[src/rtl/sram_arbiter_pkg.sv]
// Shared types and constants for the two-requester SRAM arbiter.
package sram_arb_pkg;

  // Default SRAM geometry
  localparam int D_WIDTH_DEF = 8;
  localparam int A_WIDTH_DEF = 4;

  // Requester identifier: 0 or 1
  typedef logic req_id_t;

  // Value of a requester's we input for each access kind
  localparam logic WR = 1'b1;
  localparam logic RD = 1'b0;

  // Contention counter saturates here
  localparam logic [7:0] CONFLICT_MAX = 8'hFF;

endpackage

[src/rtl/sram_arbiter_rr_arb2.sv]
// Two-way grant generator: round-robin on contention, or fixed priority
// to requester 0 when mode is set. Output grant is one-hot or zero.
module rr_arb2 (
  input  logic [1:0] req,
  input  logic       ptr,
  input  logic       mode,
  output logic [1:0] gnt
);

  // Single request wins outright; contention resolved by mode/ptr
  always_comb begin
    gnt = 2'b00;
    if (req == 2'b11) begin
      gnt = (mode || !ptr) ? 2'b01 : 2'b10;
    end else begin
      gnt = req;
    end
  end

endmodule

[src/rtl/sram_arbiter.sv]
// Shares one single-port SRAM (active-low cen/wen, registered Q) between
// two requesters. Per-cycle arbitration drives the SRAM pins directly;
// read data returns one cycle after the grant to the requester that
// issued the read, qualified by its rvalid strobe.
//
// Handshake: a requester holds req/we/addr/wdata stable until gnt is seen
// high in the same cycle; gnt high at a rising edge means the access is
// taken. Writes complete with gnt; reads complete with rvalid exactly one
// cycle later. Dropping req before gnt withdraws the request.
module sram_arbiter
  import sram_arb_pkg::*;
#(
  parameter int D_WIDTH    = D_WIDTH_DEF,
  parameter int A_WIDTH    = A_WIDTH_DEF,
  parameter int FIXED_PRIO = 0
) (
  input  logic               clk,
  input  logic               rst_n,
  input  logic               req0,
  input  logic               req1,
  input  logic               we0,
  input  logic               we1,
  input  logic [A_WIDTH-1:0] addr0,
  input  logic [A_WIDTH-1:0] addr1,
  input  logic [D_WIDTH-1:0] wdata0,
  input  logic [D_WIDTH-1:0] wdata1,
  output logic               gnt0,
  output logic               gnt1,
  output logic               rvalid0,
  output logic               rvalid1,
  output logic [D_WIDTH-1:0] rdata0,
  output logic [D_WIDTH-1:0] rdata1,
  output logic               sram_cen,
  output logic               sram_wen,
  output logic [A_WIDTH-1:0] sram_a,
  output logic [D_WIDTH-1:0] sram_d,
  input  logic [D_WIDTH-1:0] sram_q,
  output logic               busy,
  output logic [7:0]         conflicts
);

  logic [1:0] req_v;
  logic [1:0] gnt_v;
  logic       any_gnt;
  req_id_t    winner;
  logic       win_we;
  logic       rd_grant;

  logic       rr_ptr;
  logic       rd_pend;
  req_id_t    rd_id;
  logic [7:0] conflict_cnt;

  // Requests are masked while in reset so no grant or SRAM access leaks out
  assign req_v = rst_n ? {req1, req0} : 2'b00;

  rr_arb2 u_arb (
    .req  (req_v),
    .ptr  (rr_ptr),
    .mode (FIXED_PRIO != 0),
    .gnt  (gnt_v)
  );

  assign gnt0    = gnt_v[0];
  assign gnt1    = gnt_v[1];
  assign any_gnt = |gnt_v;
  assign winner  = gnt_v[1];

  // SRAM pin mux: winner's access, or an idle (deselected, zeroed) bus
  always_comb begin
    sram_cen = 1'b1;
    sram_wen = 1'b1;
    sram_a   = '0;
    sram_d   = '0;
    win_we   = RD;
    if (any_gnt) begin
      win_we   = winner ? we1 : we0;
      sram_cen = 1'b0;
      sram_wen = ~win_we;
      sram_a   = winner ? addr1 : addr0;
      sram_d   = winner ? wdata1 : wdata0;
    end
  end

  assign rd_grant = any_gnt && (win_we == RD);

  // Arbitration state: fairness pointer, read-return tag, contention count
  always_ff @(posedge clk or negedge rst_n) begin
    if (!rst_n) begin
      rr_ptr       <= 1'b0;
      rd_pend      <= 1'b0;
      rd_id        <= 1'b0;
      conflict_cnt <= 8'h00;
    end else begin
      if (any_gnt) begin
        rr_ptr <= ~winner;
      end
      rd_pend <= rd_grant;
      if (rd_grant) begin
        rd_id <= winner;
      end
      if ((req_v == 2'b11) && (conflict_cnt != CONFLICT_MAX)) begin
        conflict_cnt <= conflict_cnt + 8'd1;
      end
    end
  end

  // Read return: registered SRAM Q routed to the tagged requester only
  assign rvalid0   = rd_pend && (rd_id == 1'b0);
  assign rvalid1   = rd_pend && (rd_id == 1'b1);
  assign rdata0    = rvalid0 ? sram_q : '0;
  assign rdata1    = rvalid1 ? sram_q : '0;
  assign busy      = rd_pend;
  assign conflicts = conflict_cnt;

endmodule

[config.mk]
export PLATFORM = asap7
export DESIGN_NAME = sram_arbiter
export DESIGN_NICKNAME = d
export VERILOG_FILES = /design/src/rtl/sram_arbiter_pkg.sv /design/src/rtl/sram_arbiter_rr_arb2.sv /design/src/rtl/sram_arbiter.sv
export SDC_FILE = /design/constraint.sdc
export NUM_CORES = 1
export LEC_CHECK = 0
export BUFFER_PORTS_ARGS = -buffer_cell BUFx4_ASAP7_75t_R
export CORE_ASPECT_RATIO = 0.5
export CORE_MARGIN = 2
export CORE_UTILIZATION = 43
export CORNER = TC
export DETAILED_ROUTE_END_ITERATION = 12
export PLACE_DENSITY = 0.78
export SYNTH_ARGS = -nofsm -noshare
export SYNTH_HDL_FRONTEND = slang
export SYNTH_SLANG_ARGS = --single-unit
[constraint.sdc]
# times in ps, capacitances in fF
create_clock -name clk -period 490 [get_ports clk]
set_input_delay 122.5 -clock clk [delete_from_list [all_inputs] [get_ports clk]]
set_output_delay 122.5 -clock clk [all_outputs]
set_load 2 [all_outputs]
# == Word level (Yosys, flattened, before mapping) ==
# Cells that the tools add are included.
# op_classes
addsub,1
n_eq_ne,2
mux,13
bitwise_logic,4
reduce_logical,5
# ops
op,n
8-bit two-way mux,4
8-bit by 1-bit adder with 8-bit output (second input constant),1
4-bit two-way mux,2
8-bit inequality test (second input constant),1
2-bit two-way mux,3
1-bit logical AND,4
1-bit two-way mux,4
1-bit NOT,4
2-bit == test (second input constant),1
2-bit OR reduction,1
# word_totals
ff_bits,11
input_bits,38
out_inout_bits,43
wordCells,29

# == Depth between registers and ports, before layout ==
# Gate-level depths: netlist of the first run.
# logic_depth
ltp_word,7
depth_mapped,4

# == Modules after synthesis ==
# From an unflattened synthesis of the first run, not the netlist that was laid out.
# hier_totals
hier_cells,101
hier_area_um2,12.758
# modules_own_cells
mod,instances,cells_per_inst,area_per_inst_um2,seq_area_each_um2
sram_arbiter,1,95,12.218,4.170
rr_arb2,1,6,0.539,0.000

# == Least setup slack after synthesis of the first run ==
# No wires, ideal clock.
# synth_path
kind,input to output
from,input port req0
to,output port sram_a[0]
arrival_time_ps,229.3
required_time_ps,367.5
slack_ps,138.2
stages,4
path_buffers,1
path_cell_list,AND2x2 BUFx2 OA21x2 OA21x2
# synth_between
elab_chain_len,5
# synth_rtl
element,line,text
from (decl),sram_arbiter.sv:19,"input logic req0,"
2-bit two-way mux *,sram_arbiter.sv:55,"assign req_v = rst_n ? {req1, req0} : 2'b00;"
2-bit == test,sram_arbiter_rr_arb2.sv:13,if (req == 2'b11) begin
2-bit two-way mux *,sram_arbiter_rr_arb2.sv:13,
4-bit two-way mux or 2-bit OR reduction (tied branches),"sram_arbiter.sv:80, sram_arbiter.sv:66",
4-bit two-way mux *,sram_arbiter.sv:76,if (any_gnt) begin
to (decl),sram_arbiter.sv:35,"output logic [A_WIDTH-1:0] sram_a,"
# Every way passes the cells marked *; elsewhere a longest branch is shown, timed or not.

# == Final worst setup path of the first run ==
# layout_path
from,input port rst_n
to,output port sram_d[1]
# layout_between
elab_chain_len,5
# layout_rtl
element,line,text
from (decl),sram_arbiter.sv:18,"input logic rst_n,"
2-bit two-way mux *,sram_arbiter.sv:55,
2-bit == test,sram_arbiter_rr_arb2.sv:13,
2-bit two-way mux *,sram_arbiter_rr_arb2.sv:13,
8-bit two-way mux or 2-bit OR reduction (tied branches),"sram_arbiter.sv:81, sram_arbiter.sv:66",
8-bit two-way mux *,sram_arbiter.sv:76,
to (decl),sram_arbiter.sv:36,"output logic [D_WIDTH-1:0] sram_d,"
# Marks and branches as above.

==> results.toml, run 1 <==
[outcome]
run_status = "finished, final reports clean"

[grt]
grt_pass1_vias = 1526
globalRouteTotalUtil_pct = 6.06
grt.overflow.total = 0
grt_max_degree = 17
first_pass_grt_wire_length_um = 783

[clock_network]
clk_root_buffer_cell = "BUFx2_ASAP7_75t_R"
hold_buffers = 0
cts_tree = "done"
h-tree-depth = 1
postCtsSetupRepairBufs = 0
clk_path_buf_depth = 2
cts_buffers = 3
clock-sinks = 11
clk-insertion-delay-late_ps = 40
cts-resized-gates = 0
clk_pin_slew_worst_paths_ps = 19

[placed_design]
dpl_cell_area_um2 = 23.8
routabilityCongestion = 0.569
count_of_placed_standard_cells_including_taps = 240
number_of_buffer_cells_added_on_primary_ports = 80
dp_hpwl_um = 434
worst_slack_at_placement_ps = 64.3

[synthesis]
synthArstFlopShare_pct = 100
synth_compound_gate_area_share_pct = 29.6
area_share_of_and_or_nand_nor_cells_after_synthesis_pct = 34.2
post_synth_num_cell_types = 23
synth-seq-area-share_pct = 27.7
netlist_area_um2 = 15.0
post_synth_inst_count = 130
ys_seq_elements = 11
syn_area_per_cell_um2 = 0.116
synth_comb_area_leader = "simple AND/OR/NAND/NOR gates"
post_synth_xor_area_fraction_pct = 0
synthFlopType = "DFFASRHQNx1_ASAP7_75t_R"
synth-adder-area-share_pct = 0
ys_warn_count = 1

[sta]
postLayoutSetupSlackWorst_ps = 62.3
timing.final.setup_violations = 0
slew_viol_final = 0
layout_min_cycle_time_ps = 428
fmax_mhz = 2340
post_route_setup_tns_ps = 0
worst_setup_skew_after_layout_ps = 3.04
final-hold-violation-count = 0
fin_crit_sh_pct = 87.3
worst_pin_slew_ps = 99.2
grt_setup_unrepaired = "no"
max-slew-margin-rel_pct = 69.0

[layout]
num_antenna_cells = 0
synthToLayoutAreaGrowth_pct = 60.2
layout.area.seq_um2 = 4.17
layout_commonest_cell = "BUFx4_ASAP7_75t_R"
final-instance-count-excl-fill = 244
finish.net_count = 255
layout_common_cells = "BUFx4_ASAP7_75t_R (80), OA21x2_ASAP7_75t_R (30), AND3x1_ASAP7_75t_R (22)"
fill_cells = 163
post_route_cells_drive_above_1_share_pct = 60.2
multi_input_area_um2 = 9.59
fin_area_um2 = 24.1

[power]
irDropWorstVdd_uv = 2550
power_density_nw_per_um2 = 6600
p_leak_uw = 0.0234

[worst_setup_path]
worst_r2r_startpoint = "conflicts[0]"
critical_path_class = "in -> out"
cp-end-kind = "output pin"
rrSetupSlack_ps = 258
critical_path.reg2reg.endpoint = "conflicts[7]"
worst-r2r-cell-count = 3
timing.critical_path.fanout_max = 16
worst_ep_required_time_ps = 368
critPathLaunchType = "input pin"
timing.critical_path.slowest_stage_cell = "NAND2x1_ASAP7_75t_R"
crit_path_max_incr_delay_ps = 57
timing.critical_path.cells = "BUFx4 > NAND2x1 > OA21x2 > OA21x2 > BUFx4"
cp.arrival_ps = 305

[drt]
wirelength_m2_um = 154
drt-vias-per-instance = 6.41
detail_route.wirelength_um = 503
m4_wirelength_um = 108
post_drt_wl_per_cell_um = 2.06
drt_iter0_drc = 24
remaining_drc_errors = 0
detail-route-antenna-nets = 0
wl_m3_um = 193
drt_pre_antenna_iters = 4
top_layer_used = "M5"
routed-via-count = 1563

[min_path]
timing.hold.worst.class = "reg -> reg"
hold_path.startpoint = "conflicts[7]"
hold_depth = 1
hold_path_end = "conflicts[7]"

[floorplan]
die_outline_area_um2 = 101
initial_utilization_pct = 48.1
fp.dieW_um = 12.4
coreArea_um2 = 31.2
std_cell_rows = 14
floorplan.io_pins = 81
chipHeight_um = 8.18

[job]
timing.max_cap.violations = 0
-- final cells by class --
type | instances | share of cell area [%]
clock buffer | 4 | 1.21
inverter | 13 | 2.36
multi-input combinational | 97 | 39.8
sequential | 11 | 17.3
tap | 28 | 3.39
tie | 11 | 2.00
timing repair buffer | 80 | 33.9
-- registers in the layout (all words and copies together), names as in the netlist --
register and count:
rd_id 1, rr_ptr 1, conflicts 8, busy 1
-- cell families after synthesis --
kind of cell,count (synthesis)
other,1
AO/OA/AOI/OAI,42
AND/OR/NAND/NOR,55
flip-flops,11
buffers and inverters,21
-- Yosys cell counts, types with 2 or more instances --
| cell type | number | area [µm²] |
|---|---|---|
| OR3x1_ASAP7_75t_R | 2 | 0.175 |
| AO21x1_ASAP7_75t_R | 5 | 0.437 |
| OR4x1_ASAP7_75t_R | 3 | 0.306 |
| BUFx2_ASAP7_75t_R | 7 | 0.510 |
| NOR3x1_ASAP7_75t_R | 2 | 0.321 |
| AND3x1_ASAP7_75t_R | 22 | 1.92 |
| OA21x2_ASAP7_75t_R | 30 | 3.06 |
| NOR2x1_ASAP7_75t_R | 3 | 0.262 |
| AND2x2_ASAP7_75t_R | 13 | 1.14 |
| NAND2x1_ASAP7_75t_R | 5 | 0.437 |
| INVx1_ASAP7_75t_R | 13 | 0.569 |
| DFFASRHQNx1_ASAP7_75t_R | 11 | 4.17 |
| AOI21x1_ASAP7_75t_R | 4 | 0.467 |
-- stage by stage --
| step | total power (µW) | util, % | hold WS (ps) |
|---|---|---|---|
| 2_1_floorplan | 109 | - | 57.1 |
| 3_3_place_gp | 142 | 76.2 | 59.3 |
| 3_5_place_dp | 143 | 76.2 | 59.2 |
| 4_1_cts | 160 | 77.1 | 58.7 |
| 5_1_grt | 165 | 77.1 | 61.8 |
| 6_report | 159 | 77.1 | 58.7 |
-- critical path, delay by kind of cell --
family / cells / cell delay [ps]
compound gates: 2 / 60
simple gates: 1 / 57
buf+inv: 2 / 59
-- worst max-delay path by stage --
| stage | startpoint | end | slack (ps) | cells past startpoint |
|---|---|---|---|---|
| 2_1_floorplan | req0 | sram_a[0] | 138 | 4 |
| 3_3_place_gp | rst_n | sram_d[4] | 66 | 5 |
| 3_5_place_dp | rst_n | sram_d[2] | 64 | 5 |
| 4_1_cts | rst_n | sram_d[2] | 64 | 5 |
| 5_1_grt | rst_n | sram_d[4] | 54 | 5 |
| 6_report | rst_n | sram_d[1] | 62 | 5 |
-- layer usage --
| layer | GRT usage [%] | vias up |
|---|---|---|
| M1 | - | 614 |
| M2 | 11.0 | 762 |
| M3 | 9.90 | 137 |
| M4 | 6.03 | 50 |
| M5 | 3.48 | 0 |
| M6 | 0 | 0 |
| M7 | 0 | - |
-- report_power, final --
group	total, µW	switching (µW)	leakage [µW]	internal (µW)
sequential	50.2	12.0	0.00204	38.2
clock	16.9	8.67	0.000273	8.26
combinational	91.8	42.1	0.0211	49.6
Power figures use the tool's default switching activity.
==> run 2: changes to the inputs <==
--- a/config.mk
+++ b/config.mk
@@ -5,7 +5,7 @@
 export SDC_FILE = /design/constraint.sdc
 export NUM_CORES = 1
 export LEC_CHECK = 0
-export BUFFER_PORTS_ARGS = -buffer_cell BUFx4_ASAP7_75t_R
+export BUFFER_PORTS_ARGS = -buffer_cell BUFx2_ASAP7_75t_R
 export CORE_ASPECT_RATIO = 0.5
 export CORE_MARGIN = 2
 export CORE_UTILIZATION = 43
==> constraint.sdc (replaced) <==
# times in ps, capacitances in fF
create_clock -name clk -period 530 [get_ports clk]
set_input_delay 132.5 -clock clk [delete_from_list [all_inputs] [get_ports clk]]
set_output_delay 132.5 -clock clk [all_outputs]
set_load 2 [all_outputs]
==> run 2 against run 1 <==
Via count is 1.3% higher. Non-clock buffer count is the same. Cell area down 9.7%. Routed wire length shrank 3.0%. Core utilization decreased by 7.5 points. Combinational power decreased by 19%. First-iteration DRC count did not move. Clock skew shrank 0.60 ps. Setup slack better by 13 ps. Critical path depth is the same. Final cell count is the same. Critical endpoint is now sram_d[2]. Largest cell class unchanged. Largest power group unchanged. Highest routed layer unchanged.
==> results.toml, run 2 (synthesized netlist as in run 1, its figures left out) <==
[job]
timing.max_cap.violations = 0

[worst_setup_path]
crit_buf_inv = 2
crit_path_max_incr_delay_ps = 66
critPathLaunchType = "input pin"
critical-path-top-delay-family = "simple AND/OR/NAND/NOR gates"
critical_path_class = "in -> out"
cp-end-kind = "output pin"
timing.critical_path.cells = "BUFx2 > NAND2x1 > OA21x2 > OA21x2 > BUFx2"
cp.arrival_ps = 323
worst_ep_required_time_ps = 398
timing.critical_path.fanout_max = 16
timing.critical_path.slowest_stage_cell = "NAND2x1_ASAP7_75t_R"

[layout]
layout_commonest_cell = "BUFx2_ASAP7_75t_R"
num_antenna_cells = 0
post_route_cells_drive_above_1_share_pct = 60.2
fill_cells = 199
largest_register_ff_count = 8
layout.area.seq_um2 = 4.17
layout_common_cells = "BUFx2_ASAP7_75t_R (84), OA21x2_ASAP7_75t_R (30), AND3x1_ASAP7_75t_R (22)"
finish.net_count = 255
utilization_pct = 69.7
synthToLayoutAreaGrowth_pct = 44.7
multi_input_area_um2 = 9.59
fin_area_um2 = 21.8

[drt]
drt_iter0_drc = 24
drt_pre_antenna_iters = 2
detail-route-antenna-nets = 0
routed-via-count = 1583
wl_m3_um = 183
drt-vias-per-instance = 6.49
wirelength_m2_um = 152
remaining_drc_errors = 0
m4_wirelength_um = 109
post_drt_wl_per_cell_um = 2.00
detail_route.wirelength_um = 488

[placed_design]
dpl_cell_area_um2 = 21.5
number_of_buffer_cells_added_on_primary_ports = 80
routabilityCongestion = 0.573
dp_hpwl_um = 424

[floorplan]
coreArea_um2 = 31.2
std_cell_rows = 14
chipHeight_um = 8.18
floorplan.io_pins = 81
initial_utilization_pct = 48.1
die_outline_area_um2 = 101
fp.dieW_um = 12.4

[power]
power_density_nw_per_um2 = 6260
irDropWorstVdd_uv = 1890
p_leak_uw = 0.0183

[clock_network]
clk_pin_slew_worst_paths_ps = 20
clk_root_buffer_cell = "BUFx2_ASAP7_75t_R"
hold_buffers = 0
cts-resized-gates = 0
cts_tree = "done"
postCtsSetupRepairBufs = 0
cts_buffers = 3
clock-sinks = 11
clk_path_buf_depth = 2
h-tree-depth = 1
clk-insertion-delay-late_ps = 40

[sta]
grt_setup_unrepaired = "no"
worst_setup_skew_after_layout_ps = 2.45
max-slew-margin-rel_pct = 67.6
fmax_mhz = 2200
worst_pin_slew_ps = 104
fin_crit_sh_pct = 85.9
timing.final.setup_violations = 0
final-hold-violation-count = 0
holdWs_ps = 58.9
post_route_setup_tns_ps = 0
slew_viol_final = 0
layout_min_cycle_time_ps = 455

[grt]
grt_use_m4_pct = 6.23
first_pass_grt_wire_length_um = 742
grtUsagem2_pct = 10.4
grt_pass1_vias = 1435
globalRouteTotalUtil_pct = 5.72
grt_max_degree = 17
grt_util_m3_pct = 8.98
global_route.peak_usage_layer = "M2"
grt.overflow.total = 0

[min_path]
timing.hold.worst.class = "reg -> reg"

[outcome]
run_status = "finished, final reports clean"
run 2: cell types whose count changed in the layout (fill, tap and decap cells not counted):
cell,delta
BUFx2_ASAP7_75t_R,+80
BUFx4_ASAP7_75t_R,-80
run 2: layer usage:
layer | part of all wire [%] | vias up
M7 | 0 | -
M6 | 0 | 0
M5 | 8.6 | 0
M4 | 22 | 43
M3 | 38 | 138
M2 | 31 | 788
M1 | - | 614
run 2: report_power, final:
group	switching (µW)	internal, µW
sequential	11.0	35.3
combinational	38.5	35.9
clock	7.89	7.63
run 2: metrics by stage:
step / total power, µW / worst slack, ps / cells
2_1_floorplan: 101 / 158 / 140
3_3_place_gp: 121 / 79.1 / 240
3_5_place_dp: 122 / 78.3 / 240
4_1_cts: 137 / 77.3 / 244
5_1_grt: 142 / 66.8 / 244
6_report: 136 / 74.8 / 244
run 2: worst register-to-register path, stage by stage, from the launching register on:
cell	delay [ps]
DFFASRHQNx1_ASAP7_75t_R	82
OR4x1_ASAP7_75t_R	68
OR4x1_ASAP7_75t_R	48
NAND2x1_ASAP7_75t_R	13
run 2: path summary, 6_finish.rpt:
check	cells after the start	slack, ps	to	from
max in group asynchronous	1	416	conflicts[2]	rst_n
worst min register to register	1	59	conflicts[7]	conflicts[7]
worst max-delay path	5	75	sram_d[2]	rst_n
worst max register to register	3	303	conflicts[7]	conflicts[0]
worst min-delay path	1	59	conflicts[7]	conflicts[7]
min in group asynchronous	1	93	conflicts[5]	rst_n
run 2: final cells by class:
class                   instances  share of cell area, %
flip-flops and latches         11                   19.2
inverters                      13                   2.61
repair buffers                 80                   26.8
tie cells                      11                   2.21
well taps                      28                   3.75
clock buffers                   4                   1.34
multi-input cells              97                   44.1
==> run 3: changes to the inputs <==
--- a/config.mk
+++ b/config.mk
@@ -11,7 +11,7 @@
 export CORE_UTILIZATION = 43
 export CORNER = TC
 export DETAILED_ROUTE_END_ITERATION = 12
-export PLACE_DENSITY = 0.78
+export PLACE_DENSITY = 0.81
 export SYNTH_ARGS = -nofsm -noshare
 export SYNTH_HDL_FRONTEND = slang
 export SYNTH_SLANG_ARGS = --single-unit
==> run 3 against run 2 <==
Sequential power rose by 0.9%. Clock skew fell by 0.15 ps. Setup slack improved by 1.7 ps. Sequential cell count did not move. Clock power rose by 5%. Cell area did not move. Sequential share of layout area did not move. Core utilization did not move. Power rose by 0.90%. Hold slack improved by 1.3 ps. First-iteration DRC count rose by 140%. Via count fell by 2.6%. Highest routed layer unchanged.
==> results.toml, run 3 (synthesized netlist as in run 1, its figures left out) <==
[outcome]
run_status = "finished, final reports clean"

[sta]
holdWs_ps = 60.2
grt_setup_unrepaired = "no"
max-slew-margin-rel_pct = 68.4
final-hold-violation-count = 0
fmax_mhz = 2200
fin_crit_sh_pct = 85.6
worst_pin_slew_ps = 101
slew_viol_final = 0
worst_setup_skew_after_layout_ps = 2.30
layout_min_cycle_time_ps = 454
post_route_setup_tns_ps = 0
timing.final.setup_violations = 0

[placed_design]
routabilityCongestion = 0.575
dp_hpwl_um = 423
number_of_buffer_cells_added_on_primary_ports = 80
dpl_cell_area_um2 = 21.5

[power]
power_density_nw_per_um2 = 6320
power_switching_share_pct = 42.6
p_int_uw = 78.8
p_total_uw = 137
irDropWorstVdd_uv = 1850
switchingPower_uw = 58.6
combPwrFrac_pct = 54.3
p_leak_uw = 0.0183
power_frac_seq_pct = 33.9
power.clock.fraction_pct = 11.8

[clock_network]
cts-resized-gates = 0
clock-sinks = 11
clk_root_buffer_cell = "BUFx2_ASAP7_75t_R"
clk-insertion-delay-late_ps = 41
clk_pin_slew_worst_paths_ps = 22
clk_path_buf_depth = 2
cts_buffers = 3
hold_buffers = 0
cts_tree = "done"
postCtsSetupRepairBufs = 0
h-tree-depth = 1

[drt]
post_drt_wl_per_cell_um = 2.03
remaining_drc_errors = 0
routed-via-count = 1542
detail_route.wirelength_um = 495
drt_iter0_drc = 57
drt-vias-per-instance = 6.32
detail-route-antenna-nets = 0
drt_pre_antenna_iters = 4

[grt]
grt.overflow.total = 0
globalRouteTotalUtil_pct = 5.88
grt_pass1_vias = 1516
grt_max_degree = 17
first_pass_grt_wire_length_um = 752

[worst_setup_path]
rrSetupSlack_ps = 300
critical_path_class = "in -> out"
critPathLaunchType = "input pin"
cp.arrival_ps = 321
worst_ep_required_time_ps = 398
timing.critical_path.fanout_max = 16
critPathLaunch = "rst_n"
worst_r2r_startpoint = "conflicts[0]"
worst-r2r-cell-count = 3
critical_path.reg2reg.endpoint = "conflicts[7]"
cp-end-kind = "output pin"

[floorplan]
die_outline_area_um2 = 101
coreArea_um2 = 31.2
initial_utilization_pct = 48.1
floorplan.io_pins = 81
std_cell_rows = 14
chipHeight_um = 8.18
fp.dieW_um = 12.4

[layout]
largest_register_ff_count = 8
num_antenna_cells = 0
layout_common_cells = "BUFx2_ASAP7_75t_R (84), OA21x2_ASAP7_75t_R (30), AND3x1_ASAP7_75t_R (22)"
synthToLayoutAreaGrowth_pct = 44.7
fin_area_um2 = 21.8
post_route_cells_drive_above_1_share_pct = 60.2
finish.net_count = 255
layout_commonest_cell = "BUFx2_ASAP7_75t_R"

[min_path]
hold_path.startpoint = "conflicts[7]"
hold_path_end = "conflicts[7]"
hold_depth = 1
timing.hold.worst.class = "reg -> reg"

[job]
timing.max_cap.violations = 0
-- run 3: how the worst max path moves through the flow --
stage | end | slack, ps
final | sram_d[5] | 76
after global routing | sram_d[0] | 66
after CTS | sram_d[0] | 76
after detailed placement | sram_d[0] | 76
after global placement | sram_d[5] | 79
after floorplan | sram_a[0] | 158
-- run 3: layout make-up --
cell class	instances	area (µm²)
Fill cell	180	9.48
Timing Repair Buffer	80	5.83
Tie cell	11	0.481
Clock buffer	4	0.292
Sequential cell	11	4.17
Tap cell	28	0.816
Inverter	13	0.569
Multi-Input combinational cell	97	9.59
-- run 3: power by group through the flow --
| stage | Sequential, µW | Clock [µW] | Combinational (µW) |
|---|---|---|---|
| 5_1_grt | 47.6 | 17.1 | 77.7 |
| 3_3_place_gp | 47.0 | 0 | 73.8 |
| 4_1_cts | 46.6 | 16.1 | 75.2 |
| 6_report | 46.7 | 16.2 | 74.6 |
| 3_5_place_dp | 47.3 | 0 | 74.5 |
| 2_1_floorplan | 44.9 | 0 | 56.3 |
-- run 3: worst max-delay path: stages --
cell and delay (ps):
BUFx2_ASAP7_75t_R 37, NAND2x1_ASAP7_75t_R 64, OA21x2_ASAP7_75t_R 40, OA21x2_ASAP7_75t_R 20, BUFx2_ASAP7_75t_R 22
-- run 3: metrics by stage --
stage                     cells  utilization [%]  setup slack [ps]
after floorplan             140                -               158
after global placement      240             68.7              78.8
after detailed placement    240             68.7              76.2
after CTS                   244             69.7              75.9
after global routing        244             69.7              65.6
final                       244             69.7              76.5
-- run 3: per-layer routing --
layer | vias to the layer above | routed length, µm | global-route usage (%)
M2 | 749 | 138 | 8.68
M4 | 57 | 72 | 4.29
M3 | 122 | 229 | 11.8
M7 | - | 0 | 0
M1 | 614 | - | -
M6 | 0 | 0 | 0
M5 | 0 | 56 | 4.42
